[src/rtl/hsid_fifo_reader_if.sv]
// rtl/hsid_fifo_reader_if.sv - FIFO read port and output stream bundle for hsid_fifo_reader
interface hsid_fifo_reader_if #(
  parameter int DATA_WIDTH = 16
);
  logic                  fifo_rd_en;
  logic                  fifo_loop_en;
  logic [DATA_WIDTH-1:0] fifo_data_out;
  logic                  fifo_empty;
  logic                  fifo_almost_full;
  logic                  m_valid;
  logic                  m_ready;
  logic [DATA_WIDTH-1:0] m_data;
  logic                  m_last;
  logic                  m_final;

  modport master (
    output fifo_rd_en,
    output fifo_loop_en,
    input  fifo_data_out,
    input  fifo_empty,
    input  fifo_almost_full,
    output m_valid,
    input  m_ready,
    output m_data,
    output m_last,
    output m_final
  );

  modport slave (
    input  fifo_rd_en,
    input  fifo_loop_en,
    output fifo_data_out,
    output fifo_empty,
    output fifo_almost_full,
    input  m_valid,
    output m_ready,
    input  m_data,
    input  m_last,
    input  m_final
  );
endinterface

[src/rtl/hsid_fifo_reader.sv]
// rtl/hsid_fifo_reader.sv - replays a FIFO-resident vector num_passes times onto a valid/ready stream
module hsid_fifo_reader #(
  parameter  int DATA_WIDTH = 16,
  parameter  int FIFO_DEPTH = 8,
  parameter  int PASS_WIDTH = 16,
  localparam int ELEM_WIDTH = $clog2(FIFO_DEPTH) + 1
) (
  input  logic                  clk,
  input  logic                  rst,
  input  logic                  clear,
  input  logic                  start,
  input  logic [ELEM_WIDTH-1:0] num_elems,
  input  logic [PASS_WIDTH-1:0] num_passes,
  output logic                  busy,
  output logic                  done,
  hsid_fifo_reader_if.master    bus
);

  localparam logic [2:0] S_IDLE   = 3'd0;
  localparam logic [2:0] S_FILL   = 3'd1;
  localparam logic [2:0] S_STREAM = 3'd2;
  localparam logic [2:0] S_DRAIN  = 3'd3;
  localparam logic [2:0] S_DONE   = 3'd4;

  logic [2:0]                 state_q, state_d;
  logic [ELEM_WIDTH-1:0]      elems_q, elems_d;
  logic [PASS_WIDTH-1:0]      passes_q, passes_d;
  logic [ELEM_WIDTH-1:0]      elem_q, elem_d;
  logic [PASS_WIDTH-1:0]      pass_q, pass_d;
  logic                       inflight_q, inflight_d;
  logic                       tag_last_q, tag_last_d;
  logic                       tag_final_q, tag_final_d;
  logic [1:0][DATA_WIDTH-1:0] buf_data_q, buf_data_d;
  logic [1:0]                 buf_last_q, buf_last_d;
  logic [1:0]                 buf_final_q, buf_final_d;
  logic                       wr_ptr_q, wr_ptr_d;
  logic                       rd_ptr_q, rd_ptr_d;
  logic [1:0]                 count_q, count_d;

  logic       req;
  logic       pop;
  logic       room;
  logic       last_pass;
  logic       elem_wrap;
  logic [2:0] occ;

  assign pop       = bus.m_valid && bus.m_ready;
  assign last_pass = (pass_q == passes_q - PASS_WIDTH'(1));
  assign elem_wrap = (elem_q == elems_q - ELEM_WIDTH'(1));

  // Occupancy after this cycle's pop; keeping it below 2 before a request
  // guarantees the returning word always has a free buffer slot.
  assign occ  = {1'b0, count_q} + {2'b00, inflight_q} - {2'b00, pop};
  assign room = (occ < 3'd2);

  always_comb begin
    state_d     = state_q;
    elems_d     = elems_q;
    passes_d    = passes_q;
    elem_d      = elem_q;
    pass_d      = pass_q;
    tag_last_d  = tag_last_q;
    tag_final_d = tag_final_q;
    req         = 1'b0;
    case (state_q)
      S_IDLE: begin
        if (start) begin
          elems_d  = num_elems;
          passes_d = num_passes;
          elem_d   = '0;
          pass_d   = '0;
          state_d  = (num_elems == '0 || num_passes == '0) ? S_DONE : S_FILL;
        end
      end
      S_FILL: begin
        if (bus.fifo_almost_full) state_d = S_STREAM;
      end
      S_STREAM: begin
        if (!bus.fifo_empty && room) begin
          req         = 1'b1;
          tag_last_d  = elem_wrap;
          tag_final_d = elem_wrap && last_pass;
          if (elem_wrap) begin
            elem_d = '0;
            pass_d = pass_q + PASS_WIDTH'(1);
            if (last_pass) state_d = S_DRAIN;
          end else begin
            elem_d = elem_q + ELEM_WIDTH'(1);
          end
        end
      end
      S_DRAIN: begin
        if (pop && bus.m_final) state_d = S_DONE;
      end
      S_DONE: begin
        state_d = S_IDLE;
      end
      default: begin
        state_d = S_IDLE;
      end
    endcase
    if (clear) begin
      state_d = S_IDLE;
      req     = 1'b0;
    end
  end

  assign inflight_d = req;

  // Read data lands one cycle after its request; the tags travel alongside it.
  always_comb begin
    buf_data_d  = buf_data_q;
    buf_last_d  = buf_last_q;
    buf_final_d = buf_final_q;
    wr_ptr_d    = wr_ptr_q;
    rd_ptr_d    = rd_ptr_q;
    count_d     = count_q + {1'b0, inflight_q} - {1'b0, pop};
    if (inflight_q) begin
      buf_data_d[wr_ptr_q]  = bus.fifo_data_out;
      buf_last_d[wr_ptr_q]  = tag_last_q;
      buf_final_d[wr_ptr_q] = tag_final_q;
      wr_ptr_d              = ~wr_ptr_q;
    end
    if (pop) rd_ptr_d = ~rd_ptr_q;
    if (clear) begin
      count_d  = '0;
      wr_ptr_d = 1'b0;
      rd_ptr_d = 1'b0;
    end
  end

  always_ff @(posedge clk or posedge rst) begin
    if (rst) begin
      state_q     <= S_IDLE;
      elems_q     <= '0;
      passes_q    <= '0;
      elem_q      <= '0;
      pass_q      <= '0;
      inflight_q  <= 1'b0;
      tag_last_q  <= 1'b0;
      tag_final_q <= 1'b0;
      buf_data_q  <= '0;
      buf_last_q  <= '0;
      buf_final_q <= '0;
      wr_ptr_q    <= 1'b0;
      rd_ptr_q    <= 1'b0;
      count_q     <= '0;
    end else begin
      state_q     <= state_d;
      elems_q     <= elems_d;
      passes_q    <= passes_d;
      elem_q      <= elem_d;
      pass_q      <= pass_d;
      inflight_q  <= inflight_d;
      tag_last_q  <= tag_last_d;
      tag_final_q <= tag_final_d;
      buf_data_q  <= buf_data_d;
      buf_last_q  <= buf_last_d;
      buf_final_q <= buf_final_d;
      wr_ptr_q    <= wr_ptr_d;
      rd_ptr_q    <= rd_ptr_d;
      count_q     <= count_d;
    end
  end

  assign bus.fifo_rd_en   = req && last_pass;
  assign bus.fifo_loop_en = req && !last_pass;
  assign bus.m_valid      = (count_q != 2'd0);
  assign bus.m_data       = buf_data_q[rd_ptr_q];
  assign bus.m_last       = bus.m_valid && buf_last_q[rd_ptr_q];
  assign bus.m_final      = bus.m_valid && buf_final_q[rd_ptr_q];
  assign busy             = (state_q != S_IDLE);
  assign done             = (state_q == S_DONE);

endmodule
[src/flat_wrapper.sv]
// flat-port wrapper written by rule: the top's interface ports become plain ports
module hsid_fifo_reader_flat 
#(
  parameter  int DATA_WIDTH = 16,
  parameter  int FIFO_DEPTH = 8,
  parameter  int PASS_WIDTH = 16,
  localparam int ELEM_WIDTH = $clog2(FIFO_DEPTH) + 1
)
  (clk, rst, clear, start, num_elems, num_passes, busy, done, bus_fifo_rd_en, bus_fifo_loop_en, bus_fifo_data_out, bus_fifo_empty, bus_fifo_almost_full, bus_m_valid, bus_m_ready, bus_m_data, bus_m_last, bus_m_final);
  hsid_fifo_reader_if #(.DATA_WIDTH(DATA_WIDTH)) bus_i ();
  input  logic clk;
  input  logic rst;
  input  logic clear;
  input  logic start;
  input  logic [ELEM_WIDTH-1:0] num_elems;
  input  logic [PASS_WIDTH-1:0] num_passes;
  output logic busy;
  output logic done;
  output wire logic [$bits(bus_i.fifo_rd_en)-1:0] bus_fifo_rd_en;
  output wire logic [$bits(bus_i.fifo_loop_en)-1:0] bus_fifo_loop_en;
  input wire logic [$bits(bus_i.fifo_data_out)-1:0] bus_fifo_data_out;
  input wire logic [$bits(bus_i.fifo_empty)-1:0] bus_fifo_empty;
  input wire logic [$bits(bus_i.fifo_almost_full)-1:0] bus_fifo_almost_full;
  output wire logic [$bits(bus_i.m_valid)-1:0] bus_m_valid;
  input wire logic [$bits(bus_i.m_ready)-1:0] bus_m_ready;
  output wire logic [$bits(bus_i.m_data)-1:0] bus_m_data;
  output wire logic [$bits(bus_i.m_last)-1:0] bus_m_last;
  output wire logic [$bits(bus_i.m_final)-1:0] bus_m_final;
  assign bus_fifo_rd_en = bus_i.fifo_rd_en;
  assign bus_fifo_loop_en = bus_i.fifo_loop_en;
  assign bus_i.fifo_data_out = bus_fifo_data_out;
  assign bus_i.fifo_empty = bus_fifo_empty;
  assign bus_i.fifo_almost_full = bus_fifo_almost_full;
  assign bus_m_valid = bus_i.m_valid;
  assign bus_i.m_ready = bus_m_ready;
  assign bus_m_data = bus_i.m_data;
  assign bus_m_last = bus_i.m_last;
  assign bus_m_final = bus_i.m_final;
  hsid_fifo_reader #(.DATA_WIDTH(DATA_WIDTH), .FIFO_DEPTH(FIFO_DEPTH), .PASS_WIDTH(PASS_WIDTH)) u_core (.clk(clk), .rst(rst), .clear(clear), .start(start), .num_elems(num_elems), .num_passes(num_passes), .busy(busy), .done(done), .bus(bus_i));
endmodule
[config.mk]
export PLATFORM = ihp-sg13g2
export DESIGN_NAME = hsid_fifo_reader_flat
export DESIGN_NICKNAME = d
export VERILOG_FILES = /design/src/rtl/hsid_fifo_reader_if.sv /design/src/rtl/hsid_fifo_reader.sv /design/src/flat_wrapper.sv
export SDC_FILE = /design/constraint.sdc
export NUM_CORES = 1
export LEC_CHECK = 0
export BUFFER_PORTS_ARGS = -buffer_cell sg13g2_buf_4
export CORE_UTILIZATION = 53
export DETAILED_ROUTE_END_ITERATION = 16
export GPL_TIMING_DRIVEN = 0
export PLACE_DENSITY = 0.87
export SLEW_MARGIN = 20
export SYNTH_ARGS = -nofsm -noshare
export SYNTH_HDL_FRONTEND = slang
export SYNTH_SLANG_ARGS = --single-unit
export TNS_END_PERCENT = 10
[constraint.sdc]
create_clock -name clk -period 1.8 [get_ports clk]
set_input_delay 0.09 -clock clk [delete_from_list [all_inputs] [get_ports clk]]
set_output_delay 0.09 -clock clk [all_outputs]
set_load 0.005 [all_outputs]
# Yosys cells after proc, flatten, opt, wreduce, memory -nomap -nowiden
# Index checks and enable logic that the tools add are counted.
[classes]
addsub = 8
n_lt_le_gt_ge = 4
n_eq_ne = 15
n_mux = 38
bitwise_logic = 2
reduce_logical = 25
[ops]
columns = ["op", "n"]
rows = [
  ["16-bit 2-to-1 mux", 6],
  ["32-bit bitwise mux", 1],
  ["16-bit one-hot mux with 2 select lines", 1],
  ["3-bit 2-to-1 mux", 8],
  ["16-bit by 1-bit adder with 16-bit output (second input constant)", 1],
  ["16-bit demux with 1-bit select", 1],
  ["16-bit == test", 1],
  ["16-bit zero test", 1],
  ["16-bit by 1-bit subtractor with 16-bit output (second input constant)", 1],
  ["1-bit 2-to-1 mux", 12],
  ["4-bit 2-to-1 mux", 3],
  ["3-bit by 2-bit != test with 1-bit output (second input constant)", 4],
  ["3-bit one-hot mux with 4 select lines", 1],
  ["1-bit logical AND", 9],
  ["4-bit one-hot mux with 2 select lines", 1],
  ["2-bit nonzero test", 4],
  ["3-bit by 2-bit == test with 1-bit output (second input constant)", 2],
  ["3-bit != test (second input constant)", 2],
  ["6-bit AND reduction", 1],
  ["4-bit by 1-bit adder with 4-bit output (second input constant)", 1],
  ["2-bit bitwise mux", 2],
  ["4-bit == test", 1],
  ["4-bit zero test", 1],
  ["1-bit by 2-bit < comparator with 1-bit output (second input constant)", 2],
  ["other kinds (21)", 25],
]
[totals]
regBits = 86
out_inout_bits = 23
wordCells = 107

# Longest topological paths before layout
# Gate-level depths: netlist (run 1).
[depth]
depth_word = 9
depth_mapped = 10

# Worst setup path before layout (run 1)
# No wires, ideal clock.
[synth_path]
kind = "register to register"
start = "reg u_core.state_q[1]"
end = "reg u_core.pass_q[15]"
setup_time_ns = 0.122
arrival_time_ns = 1.262
slack_ns = 0.416
stages_incl_launch_ff = 11
path_buffers = 4
period_less_slack_ns = 1.384
path_cell_list = "dfrbpq_1 buf_8 nor3_2 and2_1 buf_8 a221oi_1 buf_4 or3_1 buf_4 nor4_1 mux2_1"
[synth_via]
elab_chain_cells = 3
word_cells_on_any_way = 8
[synth_rtl]
columns = ["item", "line_no", "rtl"]
rows = [
  ["from (decl)", "hsid_fifo_reader.sv:25", "logic [2:0] state_q, state_d;"],
  ["from (signal assigned)", "hsid_fifo_reader.sv:149", "state_q <= state_d;"],
  ["3-bit by 2-bit == test with 1-bit output / 3-bit zero test (equally long branches)", "hsid_fifo_reader.sv:65", "case (state_q)"],
  ["2-bit by 1-bit != test with 1-bit output (no line) (tied with other cells)", "n/a", ""],
  ["4-bit AND reduction (no line)", "n/a", ""],
  ["to (signal assigned)", "hsid_fifo_reader.sv:153", "pass_q <= pass_d;"],
  ["to (decl)", "hsid_fifo_reader.sv:29", "logic [PASS_WIDTH-1:0] pass_q, pass_d;"],
]
# Parallel ways exist; a longest one is shown, timed or not.
# A chain may end at the register's enable or synchronous reset.

# Worst setup path after layout (run 1)
[layout_path]
start = "reg u_core.passes_q[2]"
end = "out bus_fifo_rd_en"
[layout_via]
elab_chain_cells = 3
[layout_rtl]
columns = ["item", "line_no", "rtl"]
rows = [
  ["from (decl)", "hsid_fifo_reader.sv:27", "logic [PASS_WIDTH-1:0] passes_q, passes_d;"],
  ["from (signal assigned)", "hsid_fifo_reader.sv:151", "passes_q <= passes_d;"],
  ["16-bit by 1-bit subtractor with 16-bit output", "hsid_fifo_reader.sv:48", "assign last_pass = (pass_q == passes_q - PASS_WIDTH'(1));"],
  ["16-bit == test", "hsid_fifo_reader.sv:48", ""],
  ["1-bit logical AND", "hsid_fifo_reader.sv:166", "assign bus.fifo_rd_en = req && last_pass;"],
  ["to (decl)", "flat_wrapper.sv:19", "output wire logic [$bits(bus_i.fifo_rd_en)-1:0] bus_fifo_rd_en;"],
]
# No other way between the ends.

==> results.cfg, run 1 <==
[run_status]
status = finished with violations
violations = fanout limit, setup timing

[global_routing]
grt_pass1_vias = 4186
grt_overflow = 0
grt_pass1_wl_um = 28630
grt_max_degree = 17
antenna_found_initial = 0
grt_usage_pct = 9.528

[cts]
cts.sinks = 86
clk_path_buf_depth = 2
clk_pin_slew_ns = 0.04
cts_tree = built
cts_made_buffers = 17
ctsHtreeMaxLevel = 4
cts_root_buf = buf_4
worstSkewPairLatency_ns = 0.34

[timing]
setup_slack_ns = -0.01964
relSlewSlack_pct = 86.42
drv_fanout = 1
finalMaxSlewViolations = 0
max_slew.worst_pin.slew_ns = 0.3404
rsz0062_at_grt = true
clock_skew_ns = 0.009044
setup_viol = 1
max_freq_mhz = 549.6
period_needed_ns = 1.820
fin_crit_sh_pct = 101.1
hold_violations = 0

[logic_synthesis]
synth_fp_nets = 505
synth_common_cells = mux2_1 (92), dfrbpq_1 (86), nor2_1 (34), buf_1 (22), nor4_1 (22)
ys_types = 33
synth-seq-cells = 86
synthCells = 462
synth_top_cell_area_share_pct = 48.69
yosysSeqAreaShare_pct = 48.69
netlist_top_cells_area = dfrbpq_1 (49%), mux2_1 (19%), nor2_1 (2.9%), nor4_1 (2.8%), nor3_1 (2.2%)
synth_flop_cell = dfrbpq_1
synth.most_common_cell = mux2_1
netlist_area_um2 = 8653
yosysTopAreaCell = dfrbpq_1
ys_warn_count = 1
synth.avg_cell_area_um2 = 18.73

[place]
routabilityCongestion = 0.4826
place_ws_ns = -0.04236
io_buffers = 64
place_hpwl_um = 12870

[final_layout]
final_util_pct = 69.40
nFillCells = 667
seq_area_um2 = 4218
multiInputGateArea_um2 = 4111
syn_to_final_growth_pct = 27.26
fin_nets = 660
drive_above_1_share_pct = 19.04
insertedDiodeCount = 0

[worst_setup_path]
critical_path_required_ns = 1.71
crit_path_end_kind = output pin
cpPeakStageDelay_ns = 0.22
crit_top_cell = nor3_2
crit_type = reg -> out
crit_chain = nor3_2, buf_2, buf_4, nand3_1, nor3_1, nor3_2, nor3_2, and4_1, buf_4
critPathLaunchType = register
arrival_ns = 1.73
crit_slowest_cell = dfrbpq_1
critPathMaxFanout = 8

[power]
leakagePower_nw = 399.5
peakVddDrop_mv = 5.276
powerDensity_nw_per_um2 = 587.9

[flow_run]
cap_violations = 0

[route]
vias = 4054
wl_per_cell_um = 28.64
dr.pass1.iters = 5
antenna_left = 0
routed-wl-metal3_um = 6992
drc = 0
via_per_inst = 6.486
metal2_length_um = 9983
wl_metal4_um = 921
drtIter0Drc = 348
routed_wirelength_um = 17900

[min_path]
worst_hold_path_type = in -> reg

[floorplan]
die_w_um = 162.8
dieHeight_um = 162.8
die-area_um2 = 26500
coreArea_um2 = 15870
top_level_ports = 66
initial_utilization_pct = 54.53
taps = 0
rows = 33
per-stage QoR:
step           TNS [ns]  power (W)  hold WS, ns  cells  area [um2]
2_1_floorplan         0   0.004505       0.1856    462        8653
3_3_place_gp     -41.13   0.005014       0.2600    526        9582
3_5_place_dp   -0.04236   0.005137       0.2418    557        9807
4_1_cts        -0.07281   0.006399     0.004437    623       10930
5_1_grt         -0.2538   0.006761     0.008406    625       11010
6_report       -0.01964   0.006474      0.01691    625       11010
cell type report:
cell class	count	share of cell area, %
inverter	17	0.8403
buffer	30	2.801
timing repair buffer	139	16.66
multi-input combinational	326	37.34
clock inverter	10	0.4943
clock buffer	17	3.559
sequential	86	38.31
worst paths after layout:
| kind | from | cells after the start | slack (ns) | endpoint |
|---|---|---|---|---|
| max | u_core.passes_q[2] | 9 | -0.02 | bus_fifo_rd_en |
| min | bus_m_ready | 4 | 0.02 | u_core.rd_ptr_q |
| max reg2reg | u_core.elem_q[1] | 9 | 0.10 | u_core.pass_q[1] |
| min reg2reg | u_core.buf_data_q[27] | 1 | 0.32 | u_core.buf_data_q[27] |
| max in group asynchronous | rst | 5 | 1.09 | u_core.pass_q[15] |
| min in group asynchronous | rst | 4 | 0.27 | u_core.passes_q[6] |
kinds of logic (layout without fill, tap and decap cells):
group | after synthesis | count (layout) | synth area share (%)
buffers and inverters | 50 | 213 | 4.886
AND/OR/NAND/NOR | 182 | 182 | 20.00
multiplexers | 92 | 92 | 19.29
XOR/XNOR | 18 | 18 | 3.020
AO/OA/AOI/OAI | 34 | 34 | 4.109
flip-flops | 86 | 86 | 48.69
timing repair:
item | CTS | global route
pin swaps | 5 | 9
resized for setup | 7 | 13
hold endpoints to repair | 54 | 0
hold buffers | 38 | 0
setup buffers | 2 | 4
setup endpoints to repair | 4 | 19
per-layer routing:
metal / up-vias / track usage (%) / share of wire, %
Metal5: - / 0 / 0
Metal4: 0 / 0.4857 / 5.1
Metal3: 143 / 12.85 / 39
Metal2: 1901 / 26.44 / 56
Metal1: 2010 / - / -
state kept, by name (all words and copies together) (netlist names):
register            flops
u_core.buf_data_q      32
u_core.pass_q          16
u_core.passes_q        16
u_core.elem_q           4
u_core.elems_q          4
u_core.state_q          3
u_core.buf_final_q      2
u_core.buf_last_q       2
u_core.count_q          2
u_core.inflight_q       1
u_core.rd_ptr_q         1
u_core.tag_final_q      1
u_core.tag_last_q       1
u_core.wr_ptr_q         1
worst max-delay path: cells and delay by family (launching register included):
| family | cells | cell delay [ns] |
|---|---|---|
| buf+inv | 3 | 0.31 |
| flops | 1 | 0.22 |
| simple gates | 6 | 0.85 |
layout by cell type (no fill, tap or decap), types with 9 or more instances in the layout:
cell	instances
nor2b_1	15
nand2_1	17
nor3_1	18
and2_1	16
dlygate4sd3_1	38
nor4_1	16
a21oi_1	12
o21ai_1	11
buf_4	71
xnor2_1	9
nand2b_1	11
buf_1	50
mux2_1	92
dfrbpq_1	83
buf_8	19
inv_1	27
nor2_1	33
xor2_1	9
power by group:
part | internal [W] | total, W | switching, W
sequential | 0.00320 | 0.00347 | 0.000267
clock | 0.000688 | 0.00120 | 0.000514
combinational | 0.00101 | 0.00180 | 0.000787
total | 0.00491 | 0.00647 | 0.00157
Note: power is estimated with default switching activity, not from simulation.
==> run 2, diff against run 1 <==
--- a/config.mk
+++ b/config.mk
@@ -6,6 +6,7 @@
 export NUM_CORES = 1
 export LEC_CHECK = 0
 export BUFFER_PORTS_ARGS = -buffer_cell sg13g2_buf_4
+export CORE_MARGIN = 24
 export CORE_UTILIZATION = 53
 export DETAILED_ROUTE_END_ITERATION = 16
 export GPL_TIMING_DRIVEN = 0
==> run 2 against run 1 <==
Effect of this change: the flow still finishes with violations (fanout limit, setup timing); via count increased by 3.2%; largest power group unchanged; clock skew decreased by 0.0040 ns; die area increased by 17%; count of clock-buffer cells in the layout unchanged; largest cell class unchanged; cell area increased by 1.2%; worst hold slack improved by 0.0032 ns; highest routed layer unchanged.
==> results.cfg, run 2 (synthesis results as in run 1) <==
[run_status]
status = finished with violations
violations = fanout limit, setup timing

[global_routing]
grt_pass1_vias = 4156
grt_pass1_wl_um = 29640
antenna_found_initial = 0
grt_usage_pct = 8.434
grt_overflow = 0
grt_max_degree = 17

[final_layout]
top_regs = u_core.buf_data_q (32), u_core.pass_q (16), u_core.passes_q (16)
largest_register_ffs = 32
insertedDiodeCount = 0
layout_common_cells = mux2_1 (92), dfrbpq_1 (80), buf_4 (72)
top_register = u_core.buf_data_q
seq_area_um2 = 4224
syn_to_final_growth_pct = 28.75
multiInputGateArea_um2 = 4150
drive_above_1_share_pct = 19.97
final_cell_area_um2 = 11140
fin_nets = 671
nFillCells = 629
mostFrequentLayoutCell = mux2_1

[timing]
rsz0062_at_grt = true
hold_slack_ns = 0.02015
clock_skew_ns = 0.005071
finalMaxSlewViolations = 0
period_needed_ns = 1.803
setup_slack_ns = -0.003440
max_freq_mhz = 554.5
setup_viol = 1
relSlewSlack_pct = 87.28
max_slew.worst_pin.slew_ns = 0.3190
hold_violations = 0
tns_ns = -0.003440
fin_crit_sh_pct = 100.2
drv_fanout = 1

[route]
top_layer = Metal4
vias = 4183
wl_metal4_um = 1043
routed-wl-metal3_um = 7617
dr.pass1.iters = 5
drc = 0
routed_wirelength_um = 19130
drtIter0Drc = 275
metal2_length_um = 10470
antenna_left = 0
via_per_inst = 6.577
wl_per_cell_um = 30.08

[place]
io_buffers = 64
place_ws_ns = -0.01958
place_hpwl_um = 13310
routabilityCongestion = 0.5391
placed_area_um2 = 9807

[floorplan]
die_w_um = 175.8
top_level_ports = 66
die-area_um2 = 30900
rows = 33
initial_utilization_pct = 54.33
taps = 0
dieHeight_um = 175.8
coreArea_um2 = 15930

[power]
p_int_w = 0.004941
clockPowerShare_pct = 18.5
p_switching_w = 0.001609
powerDensity_nw_per_um2 = 587.9
power_w = 0.006550
sw_frac_of_total_pct = 24.56
leakagePower_nw = 405.5
peakVddDrop_mv = 5.358
seqPwrFrac_pct = 52.9
pwr-share-comb_pct = 28.6

[worst_setup_path]
critical_path_required_ns = 1.71
crit_path_end_kind = output pin
arrival_ns = 1.71
critPathLaunchType = register
critPathMaxFanout = 8
crit_type = reg -> out

[cts]
cts_made_buffers = 17
cts_tree = built
cts_root_buf = buf_4
ctsHtreeMaxLevel = 4
worstSkewPairLatency_ns = 0.34
clk_pin_slew_ns = 0.04
cts.sinks = 86
clk_path_buf_depth = 2

[flow_run]
cap_violations = 0

[min_path]
worst_hold_path_type = in -> reg
==> run 2: final cells by class <==
| type | instances | area share [%] |
|---|---|---|
| repair buffers | 150 | 17.23 |
| clock inverters | 10 | 0.4886 |
| clock buffers | 17 | 3.518 |
| multi-input cells | 326 | 37.25 |
| plain buffers | 30 | 2.769 |
| inverters | 17 | 0.8306 |
| flip-flops and latches | 86 | 37.92 |
==> run 2: routing by layer <==
layer / track usage (%) / up-vias
Metal2: 23.04 / 1962
Metal4: 0.3066 / 0
Metal5: 0 / -
Metal3: 11.75 / 184
Metal1: - / 2037
==> run 2: timing repair <==
item	4_1_cts	5_1_grt
hold endpoints to repair	54	0
pin swaps	7	14
setup buffers	2	15
setup endpoints to repair	4	20
resized for setup	11	18
hold buffers	38	0
==> run 2: per-stage QoR <==
| step | std cells | util [%] |
|---|---|---|
| floorplan | 462 | - |
| global route | 636 | 69.95 |
| global placement | 526 | 60.16 |
| CTS | 624 | 68.90 |
| finish | 636 | 69.95 |
| detailed placement | 557 | 61.57 |
==> run 2: critical path, cell delays in order, from the launching register on <==
cell	delay, ns
dfrbpq_1	0.21
nor3_2	0.10
buf_2	0.09
buf_4	0.11
nand4_1	0.14
xnor2_1	0.19
nand2b_1	0.13
nor3_1	0.11
and4_1	0.19
buf_4	0.10
==> run 2: final timing paths <==
kind                                       start                    end  slack (ns)  cells after the start
min                                  bus_m_ready        u_core.rd_ptr_q        0.02                      4
min reg2reg                u_core.buf_data_q[23]  u_core.buf_data_q[23]        0.32                      1
max                           u_core.passes_q[0]         bus_fifo_rd_en      -0.003                      9
min in group asynchronous                    rst     u_core.passes_q[7]        0.14                      3
max in group asynchronous                    rst     u_core.passes_q[9]        1.05                      5
max reg2reg                    u_core.state_q[0]      u_core.pass_q[15]        0.10                     12
==> run 2: power by group through the flow <==
stage          clock network (W)  logic [W]  registers (W)
3_3_place_gp                   0    0.00158        0.00344
5_1_grt                  0.00131    0.00203        0.00350
4_1_cts                  0.00122    0.00177        0.00343
2_1_floorplan                  0    0.00112        0.00338
3_5_place_dp                   0    0.00167        0.00346
6_report                 0.00121    0.00187        0.00347
